--- config.mk ---
export PLATFORM = asap7
export DESIGN_NAME = elastic_stage_reg
export DESIGN_NICKNAME = d
export VERILOG_FILES = /design/src/rtl/pipeline_pkg.sv /design/src/rtl/elastic_stage_reg.sv
export SDC_FILE = /design/constraint.sdc
export NUM_CORES = 1
export LEC_CHECK = 0
export BUFFER_PORTS_ARGS = -buffer_cell BUFx2_ASAP7_75t_R
export CAP_MARGIN = 20
export CORE_MARGIN = 1
export CORE_UTILIZATION = 58
export CORNER = BC
export CTS_CLUSTER_SIZE = 10
export DETAILED_ROUTE_END_ITERATION = 16
export PLACE_DENSITY = 0.87
export SLEW_MARGIN = 20
export SYNTH_ARGS = -nofsm -noshare
export SYNTH_HDL_FRONTEND = slang
export SYNTH_SLANG_ARGS = --single-unit
--- constraint.sdc ---
# times in ps, capacitances in fF
create_clock -name clk_i -period 350 [get_ports clk_i]
set_input_delay 17.5 -clock clk_i [delete_from_list [all_inputs] [get_ports clk_i]]
set_output_delay 17.5 -clock clk_i [all_outputs]
set_load 10 [all_outputs]
--- src/rtl/pipeline_pkg.sv ---
// Shared pipeline definitions: stage handshake states and occupancy width.
package pipeline_pkg;

  localparam int OCC_W = 2;

  typedef enum logic [1:0] {
    ST_EMPTY = 2'd0,
    ST_BUSY  = 2'd1,
    ST_FULL  = 2'd2
  } stage_state_t;

  // Number of entries held in each state.
  function automatic logic [OCC_W-1:0] occ_of(input stage_state_t s);
    logic [OCC_W-1:0] occ;
    case (s)
      ST_EMPTY: occ = 2'd0;
      ST_BUSY:  occ = 2'd1;
      ST_FULL:  occ = 2'd2;
      default:  occ = 2'd0;
    endcase
    return occ;
  endfunction

endpackage

--- src/rtl/elastic_stage_reg.sv ---
// Valid/ready pipeline stage register with a 2-entry skid buffer.
// All outputs are flops; no input reaches an output without a clock edge.
module elastic_stage_reg
  import pipeline_pkg::*;
#(
  parameter int              WIDTH        = 97,
  parameter logic [WIDTH-1:0] RESET_DATA  = '0,
  parameter bit              BUBBLE_CLEAR = 1'b1
) (
  input  logic             clk_i,
  input  logic             reset_n_i,
  input  logic             valid_i,
  output logic             ready_o,
  input  logic [WIDTH-1:0] data_i,
  output logic             valid_o,
  input  logic             ready_i,
  output logic [WIDTH-1:0] data_o,
  input  logic             flush_i,
  output logic [OCC_W-1:0] occupancy_o
);

  stage_state_t     state_r, state_nx;
  logic [WIDTH-1:0] main_r, main_nx;
  logic [WIDTH-1:0] skid_r, skid_nx;
  logic             ready_r, valid_r;
  logic [OCC_W-1:0] occ_r;

  // Next-state and datapath selection; flush overrides every transition.
  always_comb begin
    state_nx = state_r;
    main_nx  = main_r;
    skid_nx  = skid_r;
    if (flush_i) begin
      state_nx = ST_EMPTY;
      main_nx  = RESET_DATA;
    end else begin
      case (state_r)
        ST_EMPTY: begin
          if (valid_i) begin
            state_nx = ST_BUSY;
            main_nx  = data_i;
          end else begin
            state_nx = ST_EMPTY;
          end
        end
        ST_BUSY: begin
          if (valid_i && ready_i) begin
            main_nx = data_i;
          end else if (valid_i) begin
            // Stalled accept: park the in-flight payload behind main.
            state_nx = ST_FULL;
            skid_nx  = data_i;
          end else if (ready_i) begin
            state_nx = ST_EMPTY;
            main_nx  = BUBBLE_CLEAR ? RESET_DATA : main_r;
          end else begin
            state_nx = ST_BUSY;
          end
        end
        ST_FULL: begin
          if (ready_i) begin
            state_nx = ST_BUSY;
            main_nx  = skid_r;
          end else begin
            state_nx = ST_FULL;
          end
        end
        default: begin
          state_nx = ST_EMPTY;
          main_nx  = RESET_DATA;
        end
      endcase
    end
  end

  // State, storage and output flags, all updated from the next-state values.
  always_ff @(posedge clk_i or negedge reset_n_i) begin
    if (!reset_n_i) begin
      state_r <= ST_EMPTY;
      main_r  <= RESET_DATA;
      skid_r  <= RESET_DATA;
      ready_r <= 1'b1;
      valid_r <= 1'b0;
      occ_r   <= 2'd0;
    end else begin
      state_r <= state_nx;
      main_r  <= main_nx;
      skid_r  <= skid_nx;
      ready_r <= (state_nx != ST_FULL);
      valid_r <= (state_nx != ST_EMPTY);
      occ_r   <= occ_of(state_nx);
    end
  end

  assign ready_o     = ready_r;
  assign valid_o     = valid_r;
  assign data_o      = main_r;
  assign occupancy_o = occ_r;

endmodule

==> results of run 1 <==
layout make-up:
cell class | count | area share
Inverter | 102 | 0.0197
Tap cell | 126 | 0.0161
Tie cell | 198 | 0.0378
Sequential cell | 198 | 0.328
Timing Repair Buffer | 628 | 0.206
Clock buffer | 21 | 0.0178
Clock inverter | 10 | 0.00535
Multi-Input combinational cell | 700 | 0.370
state kept, by name, summed over array words and instances (netlist names):
name,cells
occupancy_o,2
skid_r,97
valid_o,1
ready_o,1
data_o,97
how the worst max path moves through the flow:
stage / start / slack [ps] / cells after the start / endpoint
after floorplan: occupancy_o[1] / 153 / 8 / data_o[41]
after global placement: occupancy_o[1] / 113 / 5 / data_o[45]
after detailed placement: occupancy_o[1] / 108 / 5 / data_o[45]
after CTS: occupancy_o[0] / 100 / 6 / skid_r[85]
after global routing: occupancy_o[0] / 70 / 5 / data_o[20]
final: occupancy_o[0] / 73 / 5 / data_o[20]
metal layers:
| metal | part of all wire | wire length [um] |
|---|---|---|
| M7 | 0 | 0 |
| M6 | 0 | 0 |
| M5 | 0.036 | 155 |
| M4 | 0.12 | 521 |
| M3 | 0.53 | 2270 |
| M2 | 0.31 | 1320 |
repair_timing:
action	in CTS	in global routing
gates resized for setup	0	0
hold buffers	319	79
endpoints found under the hold margin	265	99
setup endpoints to repair	0	0
per-stage QoR:
| step | hold WS (ps) | power [mW] | cell area [um^2] | setup slack (ps) | cells |
|---|---|---|---|---|---|
| floorplan | -8.29 | 1.81 | 182 | 153 | 1310 |
| global route | 0.396 | 2.93 | 229 | 69.8 | 1983 |
| detailed placement | 35.7 | 1.99 | 195 | 108 | 1554 |
| finish | -7.67 | 2.86 | 229 | 72.8 | 1983 |
| global placement | 35.5 | 1.97 | 195 | 113 | 1554 |
| CTS | -31.3 | 2.80 | 223 | 100 | 1904 |
worst min-delay path, cell delays in order:
cell,delay [ps]
BUFx3,10
BUFx6f,22
AOI21x1,13
power breakdown:
| group | internal [mW] | switching [mW] | total (mW) |
|---|---|---|---|
| clock network | 0.346 | 0.341 | 0.688 |
| registers | 0.946 | 0.170 | 1.12 |
| logic | 0.474 | 0.586 | 1.06 |
| total | 1.77 | 1.10 | 2.86 |
layout by cell type, fill, tap and decap left out, types with 2 or more instances in the layout:
master and n:
BUFx2 599, DFFASRHQNx1 198, TIEHIx1 198, NOR2x1 196, AO21x1 195, INVx1 100
OAI21x1 98, AO211x2 98, AOI22x1 97, BUFx10 16, BUFx3 15, BUFx6f 14
INVx5 7, NAND2x1 3, INVx3 2, AND2x4 2, OR3x1 2, AOI21x1 2
AND3x4 2, BUFx4 2, BUFx12 2
logic make-up (layout without fill, tap and decap cells):
| kind of cell | count (synthesis) | count (layout) | synth area share |
|---|---|---|---|
| buffers and inverters | 214 | 761 | 0.0824 |
| flip-flops | 198 | 198 | 0.432 |
| other | 1 | 198 | 0.000252 |
| AND/OR/NAND/NOR | 208 | 208 | 0.106 |
| AO/OA/AOI/OAI | 492 | 492 | 0.380 |
==> results by group, run 1 <==
Run status
  • Status: finished, violations left
  • Violated checks: negative hold slack

STA
  • Final setup violation count: 0
  • Worst Tran Pin Value: 281 ps
  • Fin. Hold Viols: 1
  • RSZ-0062 raised after global routing: no
  • Hold slack final: -7.67 ps
  • Fmax: 3610 MHz
  • Min cycle time layout: 277 ps
  • Layout Skew: 5.44 ps
  • Setup TNS: 0 ps
  • Tcrit/Tclk final: 0.792
  • Slew Viols, Final: 0
  • Slew HR: 0.121

Drt
  • Routed Antenna Nets: 0
  • DRT Wirelength: 4270 um
  • DR DRC count: 0
  • Pre-antenna DRT Iters: 5
  • Initial DRC count: 325
  • Vias per inst: 7.14
  • Via count: 14200
  • Wire per inst: 2.15 um

Clock tree
  • CTS tree: done
  • Clock buffer count from CTS: 17
  • Deepest clock path buffer count: 2
  • H-tree depth: 4
  • Worst skew pair latency: 65 ps
  • Root Driver: BUFx4
  • CTS Sinks: 198
  • Clock transition at path regs: 13 ps
  • Post-CTS Setup Repair Bufs: 0

Flow run
  • MaxCap Viol Count: 0

Cells and area
  • Area grow syn2layout: 31.8%
  • Nets: 1947
  • Share of cells above drive strength 1: 0.413
  • Reg area: 75.1 um^2
  • Area occupied by multi-input gates: 84.6 um^2
  • Final core utilization: 0.781
  • Filler cells: 1057
  • # diodes: 0

Synthesis
  • Synth Cell Area: 174 um^2
  • Post-synth cell types: 24
  • Mean Syn Cell Area: 0.156 um^2
  • Top post-synthesis cells by area: DFFASRHQNx1 (43%), AO211x2 (13%), NOR2x1 (9.9%), AO21x1 (9.8%), AOI22x1 (8.1%)
  • Area leader, netlist: DFFASRHQNx1
  • Top-area cell type share of the netlist area: 0.432
  • Top_reg_cell synth: DFFASRHQNx1
  • Async SR Flop Fraction: 1.00
  • Leading cell type by number of instances after synthesis: DFFASRHQNx1
  • Mapped Cells: 1113
  • Yosys reg bits: 198
  • Sequential-to-total area share from yosys stat: 0.432
  • Top post-synthesis cells by count: DFFASRHQNx1 (198), NOR2x1 (196), AO21x1 (195)
  • Synthesis warning total: 1

Placement
  • IO buf count: 202
  • Post-DP HPWL: 2330 um
  • GP Congestion: 0.545

Global routing
  • Global-route wire length before repair: 6490 um
  • Total congestion overflow: 0
  • Grt M2 use: 0.298
  • GR Util All Layers: 0.134
  • Largest net degree at the start of global routing: 129
  • M3 Usage GRT: 0.293
  • GR Util M4: 0.0318
  • Vias in the first global route: 13000
  • GRT Max-Usage Layer: M2

Critical path
  • Max incr delay on CP: 60 ps
  • CP required: 398 ps
  • Worst-path maximum fanout: 97
  • Critical path class: flip-flop to flip-flop
  • Cell with the largest stage delay on the worst path: DFFASRHQNx1
  • Reg2reg end: data_o[20]
  • Reg-to-reg startpoint: occupancy_o[0]
  • Crit end category: flip-flop
  • CP Buf/Inv Count: 2
  • Critical path startpoint category: flip-flop
  • WP data arrival: 326 ps
  • Flop-to-flop setup slack: 73 ps
  • Crit path max-delay family: buffers and inverters
  • Worst Reg2Reg Path Length in Cells: 5
  • Cell Chain, Critical Path: AND2x4, BUFx6f, AOI22x1, BUFx2, OAI21x1

Floorplanning
  • Core Box Area: 293 um^2
  • Die H: 19.3 um
  • Die area: 373 um^2
  • Initial Util: 0.593
  • Die Wd: 19.3 um
  • I/O Pins: 203
  • Rows: 63

Pwr
  • Power Density: 12500 nW/um^2
  • Peak ir drop on the vdd network: 0.00523 V
  • Static leakage: 104 nW

Min path
  • HP Start: flush_i
  • Hold path cells: 3
  • Hold Crit Class: input port to flip-flop
  • Hold Path Sink: valid_o
Note: power is estimated with default switching activity, not from simulation.
==> run 2: changes to the inputs <==
- CORE_UTILIZATION: 58 -> 53
- PLACE_DENSITY: 0.87 -> 0.84
- clock period: 350 -> 253 ps (I/O delays scaled with it)
==> run 2 against run 1 <==
  * The run ends with negative hold slack, negative setup slack unresolved
  * Wire length grew 11%
  * Sequential share of layout area shrank 1.8 points
  * Die area grew 8.4%
  * First-iteration DRC count grew 8.0%
  * Via count grew 6.8%
  * Fmax grew 3.4%
  * Critical path depth grew 2
  * Sequential cell count is the same
  * Utilization shrank 2.9 points
  * Critical path type unchanged
  * Largest power group unchanged
==> results by group, run 2 (synthesis gave the netlist of run 1 again) <==
Run status
  • Status: finished, violations left
  • Violated checks: negative hold slack, negative setup slack

STA
  • Tcrit/Tclk final: 1.06
  • Final setup violation count: 25
  • Hold slack final: -0.581 ps
  • Final setup margin: -15.0 ps
  • Layout Skew: 5.47 ps
  • Worst Tran Pin Value: 238 ps
  • Setup TNS: -195 ps
  • Slew HR: 0.255
  • Fmax: 3730 MHz
  • Fin. Hold Viols: 1
  • Slew Viols, Final: 0
  • Min cycle time layout: 268 ps
  • RSZ-0062 raised after global routing: yes

Global routing
  • Global-route wire length before repair: 6670 um
  • Total congestion overflow: 0
  • Largest net degree at the start of global routing: 134
  • GR Util All Layers: 0.126
  • Vias in the first global route: 13100

Clock tree
  • Clock transition at path regs: 14 ps
  • Root Driver: BUFx4
  • CTS Sinks: 198
  • Deepest clock path buffer count: 2
  • Clock buffer count from CTS: 17
  • CTS tree: done
  • H-tree depth: 4
  • Worst skew pair latency: 67 ps

Floorplanning
  • Core Box Area: 321 um^2
  • Initial Util: 0.540
  • Die area: 404 um^2
  • Rows: 66
  • Die H: 20.1 um
  • Die Wd: 20.1 um
  • I/O Pins: 203

Drt
  • Wire per inst: 2.22 um
  • Via count: 15100
  • Pre-antenna DRT Iters: 4
  • DR DRC count: 0
  • Routed Antenna Nets: 0
  • DRT Wirelength: 4760 um
  • Vias per inst: 7.04
  • Initial DRC count: 351

Min path
  • Hold Crit Class: input port to flip-flop
  • Hold path cells: 3

Cells and area
  • Filler cells: 1177
  • Post-route cell area: 242 um^2
  • Nets: 2104
  • Commonest cells after routing, fill and taps aside: BUFx2 (743), DFFASRHQNx1 (198), TIEHIx1 (198)
  • Commonest non-fill, non-tap cell in the layout: BUFx2
  • Share of cells above drive strength 1: 0.459
  • Area grow syn2layout: 39.2%
  • # diodes: 0

Placement
  • IO buf count: 202
  • Placed cell area: 196 um^2
  • GP Congestion: 0.558
  • Setup Slack @ Placement: 33.4 ps
  • Post-DP HPWL: 2490 um

Flow run
  • MaxCap Viol Count: 0

Critical path
  • Worst-path maximum fanout: 49
  • Critical path class: flip-flop to flip-flop
  • Worst Reg2Reg Path Length in Cells: 7
  • Critical path startpoint category: flip-flop
  • Crit end category: flip-flop
  • CP required: 304 ps
  • WP data arrival: 319 ps

Pwr
  • Static leakage: 113 nW
  • Peak ir drop on the vdd network: 0.00559 V
  • Power Density: 16600 nW/um^2
==> run 2: cell types whose count changed in the layout (fill, tap and decap cells not counted), moves of 2 or more <==
cell,before,now
BUFx6f,14,21
BUFx2,599,743
CKINVDCx5p33,0,2
BUFx12,2,0
INVx4,1,4
==> run 2: report_power, final <==
| group | internal, mW | switching [mW] |
|---|---|---|
| Combinational | 0.698 | 0.839 |
| Sequential | 1.31 | 0.233 |
| Clock | 0.432 | 0.496 |
==> run 2: layer usage <==
metal,wire [um],track usage,vias to the layer above
M1,-,-,5410
M5,204,0.0374,0
M7,0,0,-
M4,522,0.0231,191
M3,2570,0.277,1323
M2,1460,0.276,8200
M6,0,0,0
==> run 2: timing repair <==
item                                    in CTS  in global routing
hold buffers                               321                222
resized for setup                            0                  4
endpoints found under the setup margin       0                 35
setup buffers                                0                  2
hold endpoints to repair                   256                149
==> run 2: worst paths after layout <==
kind | from | to | slack (ps)
setup / recovery | occupancy_o[0] | data_o[60] | -15
setup reg to reg | occupancy_o[0] | data_o[60] | -15
hold / removal | flush_i | valid_o | -0.6
hold reg to reg | data_o[66] | data_o[66] | 54
max in group asynchronous | reset_n_i | data_o[88] | 156
min in group asynchronous | reset_n_i | ready_o | 11
==> run 2: area by class of cell <==
class	instances	area, um^2	area share
clock buffer	18	3.54	0.0147
tie	198	8.66	0.0358
timing repair buffer	785	59.5	0.246
tap	132	3.85	0.0159
multi-input combinational	700	84.6	0.350
clock inverter	14	2.03	0.00838
inverter	102	4.51	0.0186
sequential	198	75.1	0.310
==> run 2: critical path, cell delays in order, from the launching register on <==
cell and delay [ps]:
DFFASRHQNx1 52, AND2x4 18, BUFx10 23, BUFx16f 26
AOI22x1 25, BUFx2 22, OAI21x1 8, BUFx2 17
==> run 2: per-stage QoR <==
step | utilization | power, mW | std cells | hold slack (ps)
after floorplan | - | 2.51 | 1310 | -13.1
after global placement | 0.610 | 2.74 | 1569 | 30.7
after detailed placement | 0.610 | 2.76 | 1569 | 30.9
after CTS | 0.700 | 3.84 | 1922 | -38.8
after global routing | 0.752 | 4.09 | 2147 | 0.409
final | 0.752 | 4.01 | 2147 | -0.581
==> run 3: changes to the inputs <==
- CORE_ASPECT_RATIO: default -> 1.1
- CORE_MARGIN: 1 -> 0.5
- RECOVER_POWER: default -> 25
==> run 3 against run 2 <==
  * The run ends with negative setup slack unresolved
  * Wire length up 1.6%
  * Non-clock buffer count shrank 10
  * Hold slack improved by 2.3 ps
  * Die area shrank 9.7%
  * First-iteration DRC count decreased by 3.7%
  * Utilization decreased by 0.36 points
  * Sequential cell count unchanged
  * Global-route usage grew 1.1 points
  * Largest cell class unchanged
==> results by group, run 3 (synthesis gave the netlist of run 1 again) <==
Run status
  • Status: finished, violations left
  • Violated checks: negative setup slack

STA
  • Fin. Hold Viols: 0
  • Worst Tran Pin Value: 258 ps
  • Slew Viols, Final: 0
  • Slew HR: 0.195
  • Tcrit/Tclk final: 1.08
  • Min cycle time layout: 274 ps
  • Final setup margin: -21.0 ps
  • Final setup violation count: 20
  • Fmax: 3650 MHz
  • Setup TNS: -154 ps
  • Layout Skew: 6.20 ps
  • Hold slack final: 1.71 ps

Clock tree
  • Root Driver: BUFx4
  • Deepest clock path buffer count: 2
  • H-tree depth: 4
  • Clock buffer count from CTS: 17
  • CTS tree: done
  • Worst skew pair latency: 67 ps
  • Clock transition at path regs: 15 ps
  • Resized cells post-CTS: 0
  • CTS Sinks: 198

Critical path
  • Worst-path maximum fanout: 58
  • Worst setup startpoint: occupancy_o[1]
  • CP required: 303 ps
  • WP data arrival: 324 ps
  • Worst path depth: 7
  • Reg2reg end: data_o[62]
  • Crit end category: flip-flop
  • Critical path startpoint category: flip-flop
  • Reg-to-reg startpoint: occupancy_o[1]
  • Worst Reg2Reg Path Length in Cells: 7
  • Flop-to-flop setup slack: -21 ps
  • Cell Chain, Critical Path: BUFx3, AND2x4, AOI21x1, AO32x2, BUFx24, OAI21x1, BUFx2
  • Cell with the largest stage delay on the worst path: DFFASRHQNx1
  • Critical path class: flip-flop to flip-flop
  • CP Buf/Inv Count: 3
  • Crit path max-delay family: compound AO/OA/AOI/OAI gates
  • Worst setup path endpoint: data_o[62]
  • Max incr delay on CP: 54 ps

Floorplanning
  • Core Box Area: 325 um^2
  • Initial Util: 0.535
  • Die area: 365 um^2
  • Die H: 20.0 um
  • Rows: 70
  • Die Wd: 18.3 um
  • I/O Pins: 203

Placement
  • GP Congestion: 0.566
  • Post-DP HPWL: 2280 um
  • IO buf count: 202

Drt
  • Initial DRC count: 338
  • Routed Antenna Nets: 0
  • Wire per inst: 2.25 um
  • Pre-antenna DRT Iters: 4
  • Via count: 15200
  • Vias per inst: 7.08
  • DRT Wirelength: 4830 um
  • DR DRC count: 0

Cells and area
  • Commonest cells after routing, fill and taps aside: BUFx2 (741), DFFASRHQNx1 (198), TIEHIx1 (198)
  • Filler cells: 1196
  • Nets: 2095
  • Share of cells above drive strength 1: 0.457
  • Commonest non-fill, non-tap cell in the layout: BUFx2
  • # diodes: 0
  • Area grow syn2layout: 39.9%

Global routing
  • GR Util All Layers: 0.137
  • Total congestion overflow: 0
  • Vias in the first global route: 13000
  • Global-route wire length before repair: 6590 um
  • Largest net degree at the start of global routing: 145

Pwr
  • Power Density: 16800 nW/um^2
  • Total power after layout: 4.07 mW
  • Peak ir drop on the vdd network: 0.00579 V
  • Static leakage: 113 nW

Flow run
  • MaxCap Viol Count: 0

Min path
  • Hold Crit Class: input port to flip-flop
[run 3: repair_timing]
action                                 4_1_cts  5_1_grt
setup buffers                                0        1
hold buffers                               325      213
endpoints found under the hold margin      260       98
setup endpoints to repair                    0       13
[run 3: worst min path at each step]
| stage | startpoint | endpoint | slack, ps | cells after the start |
|---|---|---|---|---|
| final | data_i[51] | data_o[51] | 2 | 6 |
| after global routing | data_i[41] | skid_r[41] | -0.4 | 5 |
| after CTS | data_i[32] | skid_r[32] | -38 | 2 |
| after detailed placement | reset_n_i | data_o[58] | 20 | 1 |
| after global placement | reset_n_i | data_o[58] | 21 | 1 |
| after floorplan | reset_n_i | ready_o | -13 | 0 |
[run 3: metal layers]
layer  vias to the layer above  track usage  wire length, um
M7                           -            0                0
M6                           0            0                0
M5                           0       0.0328              157
M4                         185       0.0313              573
M3                        1414        0.300             2650
M2                        8204        0.305             1460
M1                        5394            -                -
[run 3: layout make-up]
class                      count  area, um^2  share of cell area
clock buffer                  19        3.83              0.0158
clock inverter                13        3.18              0.0131
inverter                     102        4.51              0.0185
multi-input combinational    701        84.7               0.349
sequential                   198        75.1               0.309
tap                          140        4.08              0.0168
tie                          198        8.66              0.0356
timing repair buffer         775        59.0               0.243
[run 3: report_power, final]
group	leakage (nW)	switching (mW)	internal, mW
sequential	22.4	0.233	1.31
clock	4.89	0.523	0.474
combinational	86.2	0.844	0.689
total	113	1.60	2.47
[run 3: worst min-delay path: cells and delay by family]
family / cells / cell delay [ps]
AOI/OAI and AO/OA: 2 / 16
buffers and inverters: 4 / 50
[run 3: per-stage QoR]
step                std cells  utilization  worst slack (ps)  instance area (um^2)
finish                   2146        0.749             -21.0                   243
global route             2146        0.749             -11.3                   243
global placement         1572        0.605              37.5                   196
floorplan                1310            -              55.8                   182
detailed placement       1572        0.605              35.3                   196
CTS                      1929        0.699              6.30                   227
